Note: the PDK is modified. The flow below ran on IHP SG13G2 with a modified .lib file, in which the cells' delays, pin capacitances and power were randomly rescaled. The results are therefore not those of the original IHP SG13G2. The other PDK files (.lef, .gds, wire RC) are unchanged.

File: src/rtl/alu_8bit.sv
// Registered integer ALU used as the execute stage behind the instruction decoder.
// Accepts an op on each cycle in_valid is high and registers the result and flags.
module alu_8bit #(
  parameter int WIDTH = 8
) (
  input  logic             clk,
  input  logic             rst,
  input  logic             in_valid,
  input  logic [2:0]       opcode,
  input  logic [WIDTH-1:0] operandA,
  input  logic [WIDTH-1:0] operandB,
  output logic [WIDTH-1:0] result,
  output logic             out_valid,
  output logic             carry,
  output logic             zero,
  output logic             negative,
  output logic             overflow
);

  localparam logic [2:0] OP_ADD = 3'b000;
  localparam logic [2:0] OP_SUB = 3'b001;
  localparam logic [2:0] OP_AND = 3'b010;
  localparam logic [2:0] OP_OR  = 3'b011;
  localparam logic [2:0] OP_XOR = 3'b100;
  localparam logic [2:0] OP_NOT = 3'b101;
  localparam logic [2:0] OP_SHL = 3'b110;
  localparam logic [2:0] OP_SHR = 3'b111;

  logic [WIDTH:0]   sum;
  logic [WIDTH:0]   diff;
  logic [WIDTH-1:0] next_result;
  logic             next_carry;
  logic             next_overflow;
  logic             sign_a;
  logic             sign_b;

  // One extra bit on each operand exposes carry-out and borrow as the MSB.
  assign sum    = {1'b0, operandA} + {1'b0, operandB};
  assign diff   = {1'b0, operandA} - {1'b0, operandB};
  assign sign_a = operandA[WIDTH-1];
  assign sign_b = operandB[WIDTH-1];

  always_comb begin
    // NOTE: every output of this block gets a default first, so no path through the case infers a latch.
    next_result   = '0;
    next_carry    = 1'b0;
    next_overflow = 1'b0;
    case (opcode)
      OP_ADD: begin
        next_result   = sum[WIDTH-1:0];
        next_carry    = sum[WIDTH];
        next_overflow = (sign_a == sign_b) && (sum[WIDTH-1] != sign_a);
      end
      OP_SUB: begin
        next_result   = diff[WIDTH-1:0];
        next_carry    = diff[WIDTH];
        next_overflow = (sign_a != sign_b) && (diff[WIDTH-1] != sign_a);
      end
      OP_AND: next_result = operandA & operandB;
      OP_OR:  next_result = operandA | operandB;
      OP_XOR: next_result = operandA ^ operandB;
      OP_NOT: next_result = ~operandA;
      OP_SHL: begin
        next_result = {operandA[WIDTH-2:0], 1'b0};
        next_carry  = operandA[WIDTH-1];
      end
      OP_SHR: begin
        next_result = {1'b0, operandA[WIDTH-1:1]};
        next_carry  = operandA[0];
      end
      default: next_result = '0;
    endcase
  end

  // Result and flags only load on an accepted op, so idle-cycle X inputs never reach them.
  always_ff @(posedge clk or posedge rst) begin
    // NOTE: registered state uses non-blocking assignments so every flop samples pre-edge values.
    if (rst) begin
      result    <= '0;
      out_valid <= 1'b0;
      carry     <= 1'b0;
      zero      <= 1'b0;
      negative  <= 1'b0;
      overflow  <= 1'b0;
    end else begin
      out_valid <= in_valid;
      if (in_valid) begin
        result   <= next_result;
        carry    <= next_carry;
        zero     <= (next_result == '0);
        negative <= next_result[WIDTH-1];
        overflow <= next_overflow;
      end
    end
  end

endmodule

File: config.mk
export PLATFORM = ihp-sg13g2
export DESIGN_NAME = alu_8bit
export DESIGN_NICKNAME = d
export VERILOG_FILES = /design/src/rtl/alu_8bit.sv
export SDC_FILE = /design/constraint.sdc
export NUM_CORES = 1
export LEC_CHECK = 0
export BUFFER_PORTS_ARGS = -buffer_cell sg13g2_buf_2
export CAP_MARGIN = 20
export CORE_MARGIN = 20
export CORE_UTILIZATION = 54
export CTS_BUF_LIST = sg13g2_buf_4
export DETAILED_ROUTE_END_ITERATION = 7
export LIB_FILES = /design/modified/sg13g2_stdcell_typ_1p20V_25C.lib
export PLACE_DENSITY = 0.79
export SLEW_MARGIN = 20
export SYNTH_ARGS = -nofsm -noshare
export SYNTH_HDL_FRONTEND = slang
export SYNTH_SLANG_ARGS = --single-unit
File: constraint.sdc
create_clock -name clk -period 2.6 [get_ports clk]
set_clock_uncertainty 0.15 [all_clocks]
set_input_delay 0.52 -clock clk [delete_from_list [all_inputs] [get_ports clk]]
set_output_delay 0.52 -clock clk [all_outputs]
set_load 0.05 [all_outputs]
File: ihp-sg13g2_excerpts/config.mk
# From ihp-sg13g2/config.mk (excerpt)
# The design's config.mk overrides what is set with ?=.
export DONT_USE_CELLS += \
sg13g2_lgcp_1 \
sg13g2_sighold \
sg13g2_slgcp_1 \
sg13g2_dfrbp_2
export IO_PLACER_V ?= Metal2
export IO_PLACER_H ?= Metal3
export CORE_MARGIN ?= 17.5
export PLACE_DENSITY ?= 0.65
export MIN_ROUTING_LAYER    ?= Metal2
export MAX_ROUTING_LAYER    ?= Metal5
File: ihp-sg13g2_excerpts/tech.lef
# From ihp-sg13g2/lef/sg13g2_tech.lef (excerpt)
LAYER Metal1
  TYPE ROUTING ;
  DIRECTION HORIZONTAL ;
  PITCH 0.42 ;
  WIDTH 0.16 ;
END Metal1
LAYER Metal2
  TYPE ROUTING ;
  DIRECTION VERTICAL ;
  PITCH 0.48 ;
  WIDTH 0.20 ;
END Metal2
LAYER Metal3
  TYPE ROUTING ;
  DIRECTION HORIZONTAL ;
  PITCH 0.42 ;
  WIDTH 0.20 ;
END Metal3
LAYER Metal4
  TYPE ROUTING ;
  DIRECTION VERTICAL ;
  PITCH 0.48 ;
  WIDTH 0.20 ;
END Metal4
LAYER Metal5
  TYPE ROUTING ;
  DIRECTION HORIZONTAL ;
  PITCH 0.42 ;
  WIDTH 0.20 ;
END Metal5
# From ihp-sg13g2/lef/sg13g2_stdcell.lef (excerpt)
SITE CoreSite
  CLASS CORE ;
  SIZE 0.48 BY 3.78 ;
END CoreSite
File: ihp-sg13g2_excerpts/setRC.tcl
# From ihp-sg13g2/setRC.tcl (excerpt)
# kohm/um and pF/um, for estimates until the routed wires are extracted.
set_layer_rc -layer Metal2 -resistance 2.53519E-03 -capacitance 1.69121E-04
set_layer_rc -layer Metal3 -resistance 1.54329E-03 -capacitance 1.82832E-04
set_layer_rc -layer Metal4 -resistance 6.31424E-04 -capacitance 1.66454E-04
set_layer_rc -layer Metal5 -resistance 6.84051E-04 -capacitance 8.57431E-05
set_wire_rc -signal -resistance 2.07259E-03 -capacitance 1.73072E-04
set_wire_rc -clock -resistance 2.48603E-03 -capacitance 1.44812E-04
File: ihp-sg13g2_excerpts/modified/cells.lib
/* modified .lib (not the original values) */
/* An excerpt, not the whole library; the values are the modified ones that the flow read. It holds,
   for a selection of cell families, the type with the most total area after synthesis. It also
   covers part of the worst setup path after synthesis. Some of that path's arcs have their delay
   table, with only the index points near the path's slews and loads. Where several tables fit an
   arc's edges, the slowest sets its delay; tables that set no delay on this path are left out. The
   other tables are samples, cut to their first index points. Everything else is left out. */
/* /design/modified/sg13g2_stdcell_typ_1p20V_25C.lib (modified) */
library (sg13g2_stdcell_typ_1p20V_25C) {
  delay_model : table_lookup;
  capacitive_load_unit (1,pf);
  leakage_power_unit : "1pW";
  time_unit : "1ns";
  voltage_unit : "1V";
  nom_voltage : 1.2;
  power_lut_template (POWER_7x7ds1) {
    variable_1 : input_transition_time;
    variable_2 : total_output_net_capacitance;
  }
  lu_table_template (TIMING_DELAY_7x7ds1) {
    variable_1 : input_net_transition;
    variable_2 : total_output_net_capacitance;
  }
  power_lut_template (passive_POWER_7x1ds1) {
    variable_1 : input_transition_time;
  }
  cell (sg13g2_a21oi_1) {
    area : 9.072;
    cell_leakage_power : 191.177;
    pin (Y) {
      direction : "output";
      function : "!((A1*A2)+B1)";
      max_capacitance : 0.3;
    }
    pin (A1) {
      direction : "input";
      capacitance : 0.00298378;
    }
    pin (A2) {
      direction : "input";
      capacitance : 0.003019;
    }
    pin (B1) {
      direction : "input";
      capacitance : 0.00284951;
    }
  }
  cell (sg13g2_a21oi_2) {
    area : 14.5152;
    pin (Y) {
      direction : "output";
      function : "!((A1*A2)+B1)";
      max_capacitance : 0.6;
      timing () {
        related_pin : "A2";
        timing_sense : negative_unate;
        timing_type : combinational;
        cell_fall (TIMING_DELAY_7x7ds1) {
          index_1 ("0.0186, 0.0966");
          index_2 ("0.001, 0.0468");
          values ( \
            "0.0647529, 0.219301", \
            "0.109234, 0.278746" \
          );
        }
      }
    }
    pin (A1) {
      direction : "input";
      capacitance : 0.00575491;
    }
    pin (A2) {
      direction : "input";
      capacitance : 0.00601948;
    }
    pin (B1) {
      direction : "input";
      capacitance : 0.00558371;
    }
  }
  cell (sg13g2_a221oi_1) {
    area : 14.5152;
    pin (Y) {
      direction : "output";
      function : "!((A1*A2)+(B1*B2)+C1)";
      max_capacitance : 0.3;
      timing () {
        related_pin : "A2";
        timing_sense : negative_unate;
        timing_type : combinational;
        when : "(A1 * B1 * !B2 * !C1)";
        cell_rise (TIMING_DELAY_7x7ds1) {
          index_1 ("0.0186, 0.0966, 0.174");
          index_2 ("0.001, 0.0234, 0.039");
          values ( \
            "0.188607, 0.506064, 0.724259", \
            "0.236732, 0.556187, 0.774712", \
            "0.269425, 0.593423, 0.812296" \
          );
        }
      }
    }
    pin (A1) {
      direction : "input";
      capacitance : 0.00293688;
    }
    pin (A2) {
      direction : "input";
      capacitance : 0.00297245;
    }
    pin (B1) {
      direction : "input";
      capacitance : 0.00289528;
    }
    pin (B2) {
      direction : "input";
      capacitance : 0.00299038;
    }
    pin (C1) {
      direction : "input";
      capacitance : 0.00282734;
    }
  }
  cell (sg13g2_and3_1) {
    area : 12.7008;
    cell_leakage_power : 187.727;
    pin (X) {
      direction : "output";
      function : "(A*B*C)";
      max_capacitance : 0.3;
      timing () {
        related_pin : "A";
        timing_sense : positive_unate;
        timing_type : combinational;
        cell_rise (TIMING_DELAY_7x7ds1) {
          index_1 ("0.0186, 0.0966, 0.174");
          index_2 ("0.001, 0.0234");
          values ( \
            "0.150134, 0.276398", \
            "0.203239, 0.330356", \
            "0.241898, 0.371578" \
          );
        }
      }
    }
    pin (A) {
      direction : "input";
      capacitance : 0.00238358;
    }
    pin (B) {
      direction : "input";
      capacitance : 0.00236355;
    }
    pin (C) {
      direction : "input";
      capacitance : 0.00237113;
    }
  }
  cell (sg13g2_buf_16) {
    area : 45.36;
    pin (X) {
      direction : "output";
      function : "A";
      max_capacitance : 4.8;
      timing () {
        related_pin : "A";
        timing_sense : positive_unate;
        timing_type : combinational;
        cell_rise (TIMING_DELAY_7x7ds1) {
          index_1 ("0.0186, 0.0966");
          index_2 ("0.001, 0.3744");
          values ( \
            "0.0559696, 0.129942", \
            "0.09361, 0.168776" \
          );
        }
      }
    }
    pin (A) {
      direction : "input";
      capacitance : 0.0158564;
    }
  }
  cell (sg13g2_buf_4) {
    area : 14.5152;
    cell_leakage_power : 624.105;
    pin (X) {
      direction : "output";
      function : "A";
      max_capacitance : 1.2;
    }
    pin (A) {
      direction : "input";
      capacitance : 0.003443;
    }
  }
  cell (sg13g2_dfrbpq_1) {
    area : 48.9888;
    cell_leakage_power : 571.778;
    pin (Q) {
      direction : "output";
      function : "IQ";
      max_capacitance : 0.3;
      timing () {
        related_pin : "CLK";
        timing_sense : non_unate;
        timing_type : rising_edge;
        cell_rise (TIMING_DELAY_7x7ds1) {
          index_1 ("0.0186, 0.0966");
          index_2 ("0.001, 0.0234, 0.039");
          values ( \
            "0.186011, 0.263652, 0.315198", \
            "0.230721, 0.309045, 0.360729" \
          );
        }
      }
    }
    pin (CLK) {
      direction : "input";
      capacitance : 0.00207726;
      internal_power () {
        rise_power (passive_POWER_7x1ds1) {
          index_1 ("0.0186, 0.0966");
          values ( \
            "0.0145818, 0.0140719" \
          );
        }
      }
    }
    pin (D) {
      direction : "input";
      capacitance : 0.00106471;
    }
    pin (RESET_B) {
      direction : "input";
      capacitance : 0.00381499;
    }
    ff (IQ,IQN) {
      clear : "RESET_B'";
      clocked_on : "CLK";
      next_state : "D";
    }
  }
  cell (sg13g2_inv_1) {
    area : 5.4432;
    cell_leakage_power : 113.406;
    pin (Y) {
      direction : "output";
      function : "!(A)";
      max_capacitance : 0.3;
      timing () {
        related_pin : "A";
        timing_sense : negative_unate;
        timing_type : combinational;
        cell_rise (TIMING_DELAY_7x7ds1) {
          index_1 ("0.0186, 0.0966");
          index_2 ("0.001, 0.0234, 0.039");
          values ( \
            "0.024472, 0.101027, 0.152483", \
            "0.0474017, 0.151581, 0.205087" \
          );
        }
      }
    }
    pin (A) {
      direction : "input";
      capacitance : 0.00206456;
    }
  }
  cell (sg13g2_mux2_1) {
    area : 18.144;
    cell_leakage_power : 389.216;
    pin (X) {
      direction : "output";
      function : "(!S*A0)+(S*A1)";
      max_capacitance : 0.3;
      timing () {
        related_pin : "A0";
        timing_sense : positive_unate;
        timing_type : combinational;
        cell_rise (TIMING_DELAY_7x7ds1) {
          index_1 ("0.0186, 0.0966, 0.174");
          index_2 ("0.001, 0.0234");
          values ( \
            "0.0972031, 0.184091", \
            "0.140898, 0.228195", \
            "0.170631, 0.259027" \
          );
        }
      }
    }
    pin (A0) {
      direction : "input";
      capacitance : 0.00205761;
    }
    pin (A1) {
      direction : "input";
      capacitance : 0.00213461;
    }
    pin (S) {
      direction : "input";
      capacitance : 0.00373723;
    }
  }
  cell (sg13g2_nand2_1) {
    area : 7.2576;
    cell_leakage_power : 102.369;
    pin (Y) {
      direction : "output";
      function : "!(A*B)";
      max_capacitance : 0.3;
      internal_power () {
        related_pin : "B";
        rise_power (POWER_7x7ds1) {
          index_1 ("0.0186, 0.0966, 0.174");
          index_2 ("0.001, 0.0234");
          values ( \
            "0.00199488, 0.00214576", \
            "0.00183887, 0.00200654", \
            "0.00195784, 0.00194348" \
          );
        }
      }
    }
    pin (A) {
      direction : "input";
      capacitance : 0.00308795;
    }
    pin (B) {
      direction : "input";
      capacitance : 0.00318659;
    }
  }
  cell (sg13g2_nand3b_1) {
    area : 12.7008;
    pin (Y) {
      direction : "output";
      function : "!(!A_N*B*C)";
      max_capacitance : 0.3;
      timing () {
        related_pin : "A_N";
        timing_sense : positive_unate;
        timing_type : combinational;
        cell_rise (TIMING_DELAY_7x7ds1) {
          index_1 ("0.0186, 0.0966, 0.174");
          index_2 ("0.001, 0.0234");
          values ( \
            "0.0609478, 0.132645", \
            "0.0980652, 0.170465", \
            "0.121637, 0.194527" \
          );
        }
      }
    }
    pin (A_N) {
      direction : "input";
      capacitance : 0.00237814;
    }
    pin (B) {
      direction : "input";
      capacitance : 0.00318121;
    }
    pin (C) {
      direction : "input";
      capacitance : 0.00319913;
    }
  }
  cell (sg13g2_nor2_1) {
    area : 7.2576;
    cell_leakage_power : 129.361;
    pin (Y) {
      direction : "output";
      function : "!(A+B)";
      max_capacitance : 0.3;
    }
    pin (A) {
      direction : "input";
      capacitance : 0.00261498;
    }
    pin (B) {
      direction : "input";
      capacitance : 0.00251039;
    }
  }
  cell (sg13g2_nor2b_2) {
    area : 12.7008;
    pin (Y) {
      direction : "output";
      function : "!(A+!B_N)";
      max_capacitance : 0.6;
      timing () {
        related_pin : "B_N";
        timing_sense : positive_unate;
        timing_type : combinational;
        cell_rise (TIMING_DELAY_7x7ds1) {
          index_1 ("0.0186, 0.0966");
          index_2 ("0.001, 0.0468");
          values ( \
            "0.116265, 0.316693", \
            "0.172544, 0.373148" \
          );
        }
      }
    }
    pin (A) {
      direction : "input";
      capacitance : 0.00487762;
    }
    pin (B_N) {
      direction : "input";
      capacitance : 0.0023052;
    }
  }
  cell (sg13g2_o21ai_1) {
    area : 9.072;
    cell_leakage_power : 178.562;
    pin (Y) {
      direction : "output";
      function : "!((A1+A2)*B1)";
      max_capacitance : 0.3;
      timing () {
        related_pin : "A2";
        timing_sense : negative_unate;
        timing_type : combinational;
        cell_fall (TIMING_DELAY_7x7ds1) {
          index_1 ("0.174, 0.3294");
          index_2 ("0.001, 0.0234, 0.039");
          values ( \
            "0.0933364, 0.245088, 0.32953", \
            "0.111974, 0.302819, 0.397427" \
          );
        }
      }
      internal_power () {
        related_pin : "B1";
        rise_power (POWER_7x7ds1) {
          index_1 ("0.0186, 0.0966");
          index_2 ("0.001, 0.0234");
          values ( \
            "0.00181245, 0.00236207", \
            "0.00164831, 0.00210947" \
          );
        }
      }
    }
    pin (A1) {
      direction : "input";
      capacitance : 0.00296696;
    }
    pin (A2) {
      direction : "input";
      capacitance : 0.00293973;
    }
    pin (B1) {
      direction : "input";
      capacitance : 0.00282447;
    }
  }
  cell (sg13g2_or3_1) {
    area : 12.7008;
    cell_leakage_power : 121.923;
    pin (X) {
      direction : "output";
      function : "(A+B+C)";
      max_capacitance : 0.3;
      timing () {
        related_pin : "A";
        timing_sense : positive_unate;
        timing_type : combinational;
        cell_rise (TIMING_DELAY_7x7ds1) {
          index_1 ("0.0186, 0.0966, 0.174");
          index_2 ("0.001, 0.0234, 0.039");
          values ( \
            "0.0716576, 0.146739, 0.195257", \
            "0.117041, 0.192559, 0.241033", \
            "0.147895, 0.224626, 0.273058" \
          );
        }
      }
    }
    pin (A) {
      direction : "input";
      capacitance : 0.00246452;
    }
    pin (B) {
      direction : "input";
      capacitance : 0.00240125;
    }
    pin (C) {
      direction : "input";
      capacitance : 0.00228293;
    }
  }
  cell (sg13g2_xnor2_1) {
    area : 14.5152;
    cell_leakage_power : 305.784;
    pin (Y) {
      direction : "output";
      function : "!(A^B)";
      max_capacitance : 0.3;
      timing () {
        related_pin : "A";
        timing_sense : non_unate;
        timing_type : combinational;
        cell_fall (TIMING_DELAY_7x7ds1) {
          index_1 ("0.0186, 0.0966");
          index_2 ("0.001, 0.0234, 0.039");
          values ( \
            "0.0784803, 0.232802, 0.337558", \
            "0.124994, 0.292463, 0.398181" \
          );
        }
      }
    }
    pin (A) {
      direction : "input";
      capacitance : 0.00466609;
    }
    pin (B) {
      direction : "input";
      capacitance : 0.0042233;
    }
  }
}
The following results are with the modified .lib, not the original.
# Use of the excerpt's cells after synthesis
# lib_cell n area_um2
set synth_cell_usage {}
lappend synth_cell_usage {dfrbpq_1 12 587.9}
lappend synth_cell_usage {o21ai_1 36 326.6}
lappend synth_cell_usage {nand2_1 41 297.6}
lappend synth_cell_usage {a21oi_1 23 208.7}
lappend synth_cell_usage {a221oi_1 13 188.7}
lappend synth_cell_usage {nor2_1 22 159.7}
lappend synth_cell_usage {mux2_1 7 127.0}
lappend synth_cell_usage {buf_4 8 116.1}
lappend synth_cell_usage {inv_1 17 92.5}
lappend synth_cell_usage {xnor2_1 6 87.1}
lappend synth_cell_usage {and3_1 5 63.5}
lappend synth_cell_usage {nand3b_1 5 63.5}
lappend synth_cell_usage {or3_1 4 50.8}
lappend synth_cell_usage {buf_16 1 45.4}
lappend synth_cell_usage {a21oi_2 2 29.0}
lappend synth_cell_usage {nor2b_2 1 12.7}
lappend synth_cell_usage {{types not in the excerpt (20)} 82 868.8}
lappend synth_cell_usage {total 285 3325.5}

# Slew, load and delay along the worst setup path after synthesis
# OpenSTA, ideal clock, no wires.
dict set report synth_launch {
  kind {input port to flip-flop}
  port_arrival_ns 0.5200
}
# lib_cell pins edge_in_out in_slew_ns fanout output_load_pF cell_delay_ns
set synth_path_arcs {}
lappend synth_path_arcs {buf_16 A->X rise->rise 0.0000 8 0.0220 0.0512}
lappend synth_path_arcs {nor2b_2 B_N->Y rise->rise 0.0186 2 0.0092 0.1522}
lappend synth_path_arcs {a21oi_2 A2->Y rise->fall 0.0867 1 0.0029 0.1106}
lappend synth_path_arcs {a221oi_1 A2->Y fall->rise 0.0574 3 0.0087 0.3217}
lappend synth_path_arcs {o21ai_1 A2->Y rise->fall 0.2832 4 0.0108 0.1851}
lappend synth_path_arcs {a221oi_1 A2->Y fall->rise 0.1292 1 0.0024 0.2707}
lappend synth_path_arcs {nand3b_1 A_N->Y rise->rise 0.1645 4 0.0146 0.1630}
lappend synth_path_arcs {xnor2_1 A->Y rise->fall 0.0933 1 0.0029 0.1372}
lappend synth_path_arcs {a221oi_1 B1->Y fall->rise 0.0831 2 0.0058 0.2553}
lappend synth_path_arcs {a21o_1 A1->X rise->rise 0.2263 1 0.0011 0.2462}
dict set report synth_path_end {
  arrival_time_ns 2.4134
  required_ns 2.3035
  path_slack_ns -0.1099
}

The following results are with the modified .lib, not the original.
==> metrics.yaml <==
run_status: "complete, but fails checks"
violations: "negative setup slack"
cts_sinks: 12
synth-main-ff-cell: "sg13g2_dfrbpq_1"
drv.max_cap_violation_count: 0
postSynthNetCount: 307
syn2layout_area_growth_pct: 19.3
pin_count_of_the_biggest_net_entering_global_routing: 9
hold_class: "flop to flop"
globalplace.congestion: 0.485
power.combinational.fraction_pct: 37.5
internal_power_mw: 0.496
fin_worst_hold_slack_ns: 0.205
yosys.area_share.xor_xnor_pct: 3.93
grt_setup_unrepaired: "yes"
final-instance-count-excl-fill: 367
worstSkewPairLatency_ns: 0.17
global_route_congestion_overflow_total: 0
cts_buffers: 3
clock.fmax_ghz: 0.383
rr_worst_depth: 2
worst_setup_path_startpoint: "operandB[0]"
floorplan.die.height_um: 118
final_max_slew_viol_count: 0
drtPass1Iterations: 4
synth_simple_gate_area_share_pct: 33.7
maxSlewHeadroom_pct: 85.6
worst_setup_path_endpoint: "zero"
endpoint_kind: "flop"
routed_wl_um: 7520
worst_setup_hold_path_clk_slew_ns: 0.04
grt_antenna_before_repair: 0
dr_vias: 2236
synth_seq_area_share_pct: 17.7
avgSynthCellArea_um2: 11.7
antenna_cells_inserted: 0
muxShareOfSynthArea_pct: 4.42
setup_slack_ns: -0.0104
final_nets: 391
crit_path_start_kind: "input pin"
synth_largest_type_area_fraction_pct: 17.7
htree_num_levels: 1
power.ir.vdd_worst_uv: 1500
die_area_mm2: 0.0140
register_to_register_setup_slack_ns: 1.76
largest_family_of_logic_cells_by_synthesized_area: "simple AND/OR/NAND/NOR gates"
tritoncts_clock_tree: "done"
routedWlPerCell_um: 20.5
critPathRequiredTime_ns: 2.48
drc: 0
p_leak_nw: 206
vias_in_the_first_global_route: 2168
final_cell_area_mm2: 0.00397
pre_cts_slack_ns: -0.264
vias_per_cell: 6.09
share_of_the_synthesized_area_in_compound_gates_ao_oa_aoi_oai_pct: 27.5
placement.io_buffers: 34
ys_top_cells_by_area: "sg13g2_dfrbpq_1, sg13g2_o21ai_1, sg13g2_nand2_1"
syn_inst: 285
power.density_cell_area_mw_per_mm2: 175
drtIter0Drc: 142
antenna_violating_nets_post_route: 0
pins_over_their_fanout_limit: 0
cts-hold-fix-buffers: 0
dpl.cell_count: 359
critPathArrivalTime_ns: 2.49
min_period_ns: 2.61
net-switching-power_mw: 0.199
clk_root_buffer_cell: "sg13g2_buf_4"
hold_viol_final: 0
cts.path.max_buffers: 2
placement.cell_area_mm2: 0.00382
worstPathMaxFanout: 7
die_x_um: 118
min_delay_path_depth: 2
timing.setup.critical_path_class: "input pin to flop"
worst_r2r_startpoint: "zero"
global_route.usage.total_pct: 7.26
tap_cells: 0
total_chip_power_mw: 0.695
final.period_utilization_pct: 100
post_synth_instance_area_mm2: 0.00333
core_area_mm2: 0.00591
distinct_cell_type_count_after_synthesis: 36
sequentialPowerShare_pct: 53.0
worst_slew_pin_slew_ns: 0.360
setup-violations-final: 2
postSynthRegisterBits: 12
post-synth-top-area-cell: "sg13g2_dfrbpq_1"
crit-reg2reg-capture: "zero"
dp_hpwl_um: 6210
share_of_layout_cells_above_drive_strength_1_pct: 15.5
power_switching_share_pct: 28.6
placementRows: 20
ioPinCount: 35
yosys_warnings: 1
floorplan.initialDensity_pct: 56.2
clkPwrFrac_pct: 9.5
grt_first_pass_wirelength_um: 12300
## how the worst min path moves through the flow
stage | endpoint | slack, ns | start
floorplan | result[2] | 0.35 | result[2]
global route | result[2] | 0.23 | result[2]
finish | result[2] | 0.20 | result[2]
detailed placement | result[2] | 0.19 | result[2]
global placement | result[2] | 0.18 | result[2]
CTS | result[2] | 0.21 | result[2]
## critical path: stages
cell	delay, ns
sg13g2_buf_2	0.10
sg13g2_nand4_1	0.13
sg13g2_and4_1	0.20
sg13g2_a221oi_1	0.25
sg13g2_buf_2	0.14
sg13g2_o21ai_1	0.11
sg13g2_buf_1	0.12
sg13g2_and3_1	0.15
sg13g2_nor3_1	0.17
sg13g2_o21ai_1	0.19
sg13g2_nor3_2	0.19
sg13g2_a21o_1	0.21
## cells in the final DEF (no fill, tap or decap), types with 7 or more instances in the layout
cell / Yosys / layout
sg13g2_buf_1: 10 / 60
sg13g2_a221oi_1: 13 / 13
sg13g2_buf_2: 2 / 39
sg13g2_dfrbpq_1: 12 / 12
sg13g2_nand2_1: 41 / 41
sg13g2_nor2b_1: 7 / 7
sg13g2_inv_1: 17 / 17
sg13g2_nand3_1: 11 / 11
sg13g2_o21ai_1: 36 / 36
sg13g2_a22oi_1: 8 / 8
sg13g2_a21oi_1: 23 / 21
sg13g2_mux2_1: 7 / 7
sg13g2_nor2_1: 22 / 22
## per-stage QoR
step                      TNS, ns  util, %
after floorplan           -0.0964        -
after global placement     -0.360     64.5
after detailed placement   -0.750     64.5
after CTS                       0     65.8
after global routing       -0.679     67.1
final                     -0.0183     67.1
## logic make-up after synthesis
kind of cell | Yosys count
AND/OR/NAND/NOR | 126
buffers and inverters | 42
flip-flops | 12
XOR/XNOR | 9
multiplexers | 8
AO/OA/AOI/OAI | 88
## registers in the layout, summed over array words and instances, names as in the netlist
name,cells
carry,1
overflow,1
out_valid,1
zero,1
result,8
## synthesized netlist by cell type (3+ instances only)
| cell type | number |
|---|---|
| sg13g2_a21o_1 | 6 |
| sg13g2_a21oi_1 | 23 |
| sg13g2_a221oi_1 | 13 |
| sg13g2_a22oi_1 | 8 |
| sg13g2_and3_1 | 5 |
| sg13g2_buf_1 | 10 |
| sg13g2_buf_4 | 8 |
| sg13g2_buf_8 | 3 |
| sg13g2_dfrbpq_1 | 12 |
| sg13g2_inv_1 | 17 |
| sg13g2_mux2_1 | 7 |
| sg13g2_nand2_1 | 41 |
| sg13g2_nand2b_1 | 6 |
| sg13g2_nand3_1 | 11 |
| sg13g2_nand3b_1 | 5 |
| sg13g2_nand4_1 | 3 |
| sg13g2_nor2_1 | 22 |
| sg13g2_nor2b_1 | 7 |
| sg13g2_nor3_1 | 8 |
| sg13g2_o21ai_1 | 36 |
| sg13g2_or2_1 | 4 |
| sg13g2_or3_1 | 4 |
| sg13g2_xnor2_1 | 6 |
| sg13g2_xor2_1 | 3 |
## layout make-up
class,count,area [um2]
Clock buffer,3,43.5
Inverter,18,99.8
Multi-Input combinational cell,231,2340
Sequential cell,12,588
Timing Repair Buffer,103,896
Fill cell,354,1950
## what timing repair did
action                     in CTS  in global routing
setup endpoints to repair       2                  6
gates resized for setup         1                  7
setup buffers                   3                  2
pin swaps                       4                 15
## metal layers
metal,vias to the layer above,wire length (um),global-route usage [%]
Metal1,1176,-,-
Metal2,998,4270,20.3
Metal3,62,2930,10.1
Metal4,0,321,0
Metal5,-,0,0
## power groups by stage
stage          combinational, mW  clock [mW]  sequential, mW
4_1_cts                    0.253      0.0675           0.368
5_1_grt                    0.285      0.0732           0.370
6_report                   0.261      0.0659           0.368
2_1_floorplan              0.140           0           0.408
3_5_place_dp               0.250           0           0.372
3_3_place_gp               0.244           0           0.370
Power figures use the tool's default switching activity.
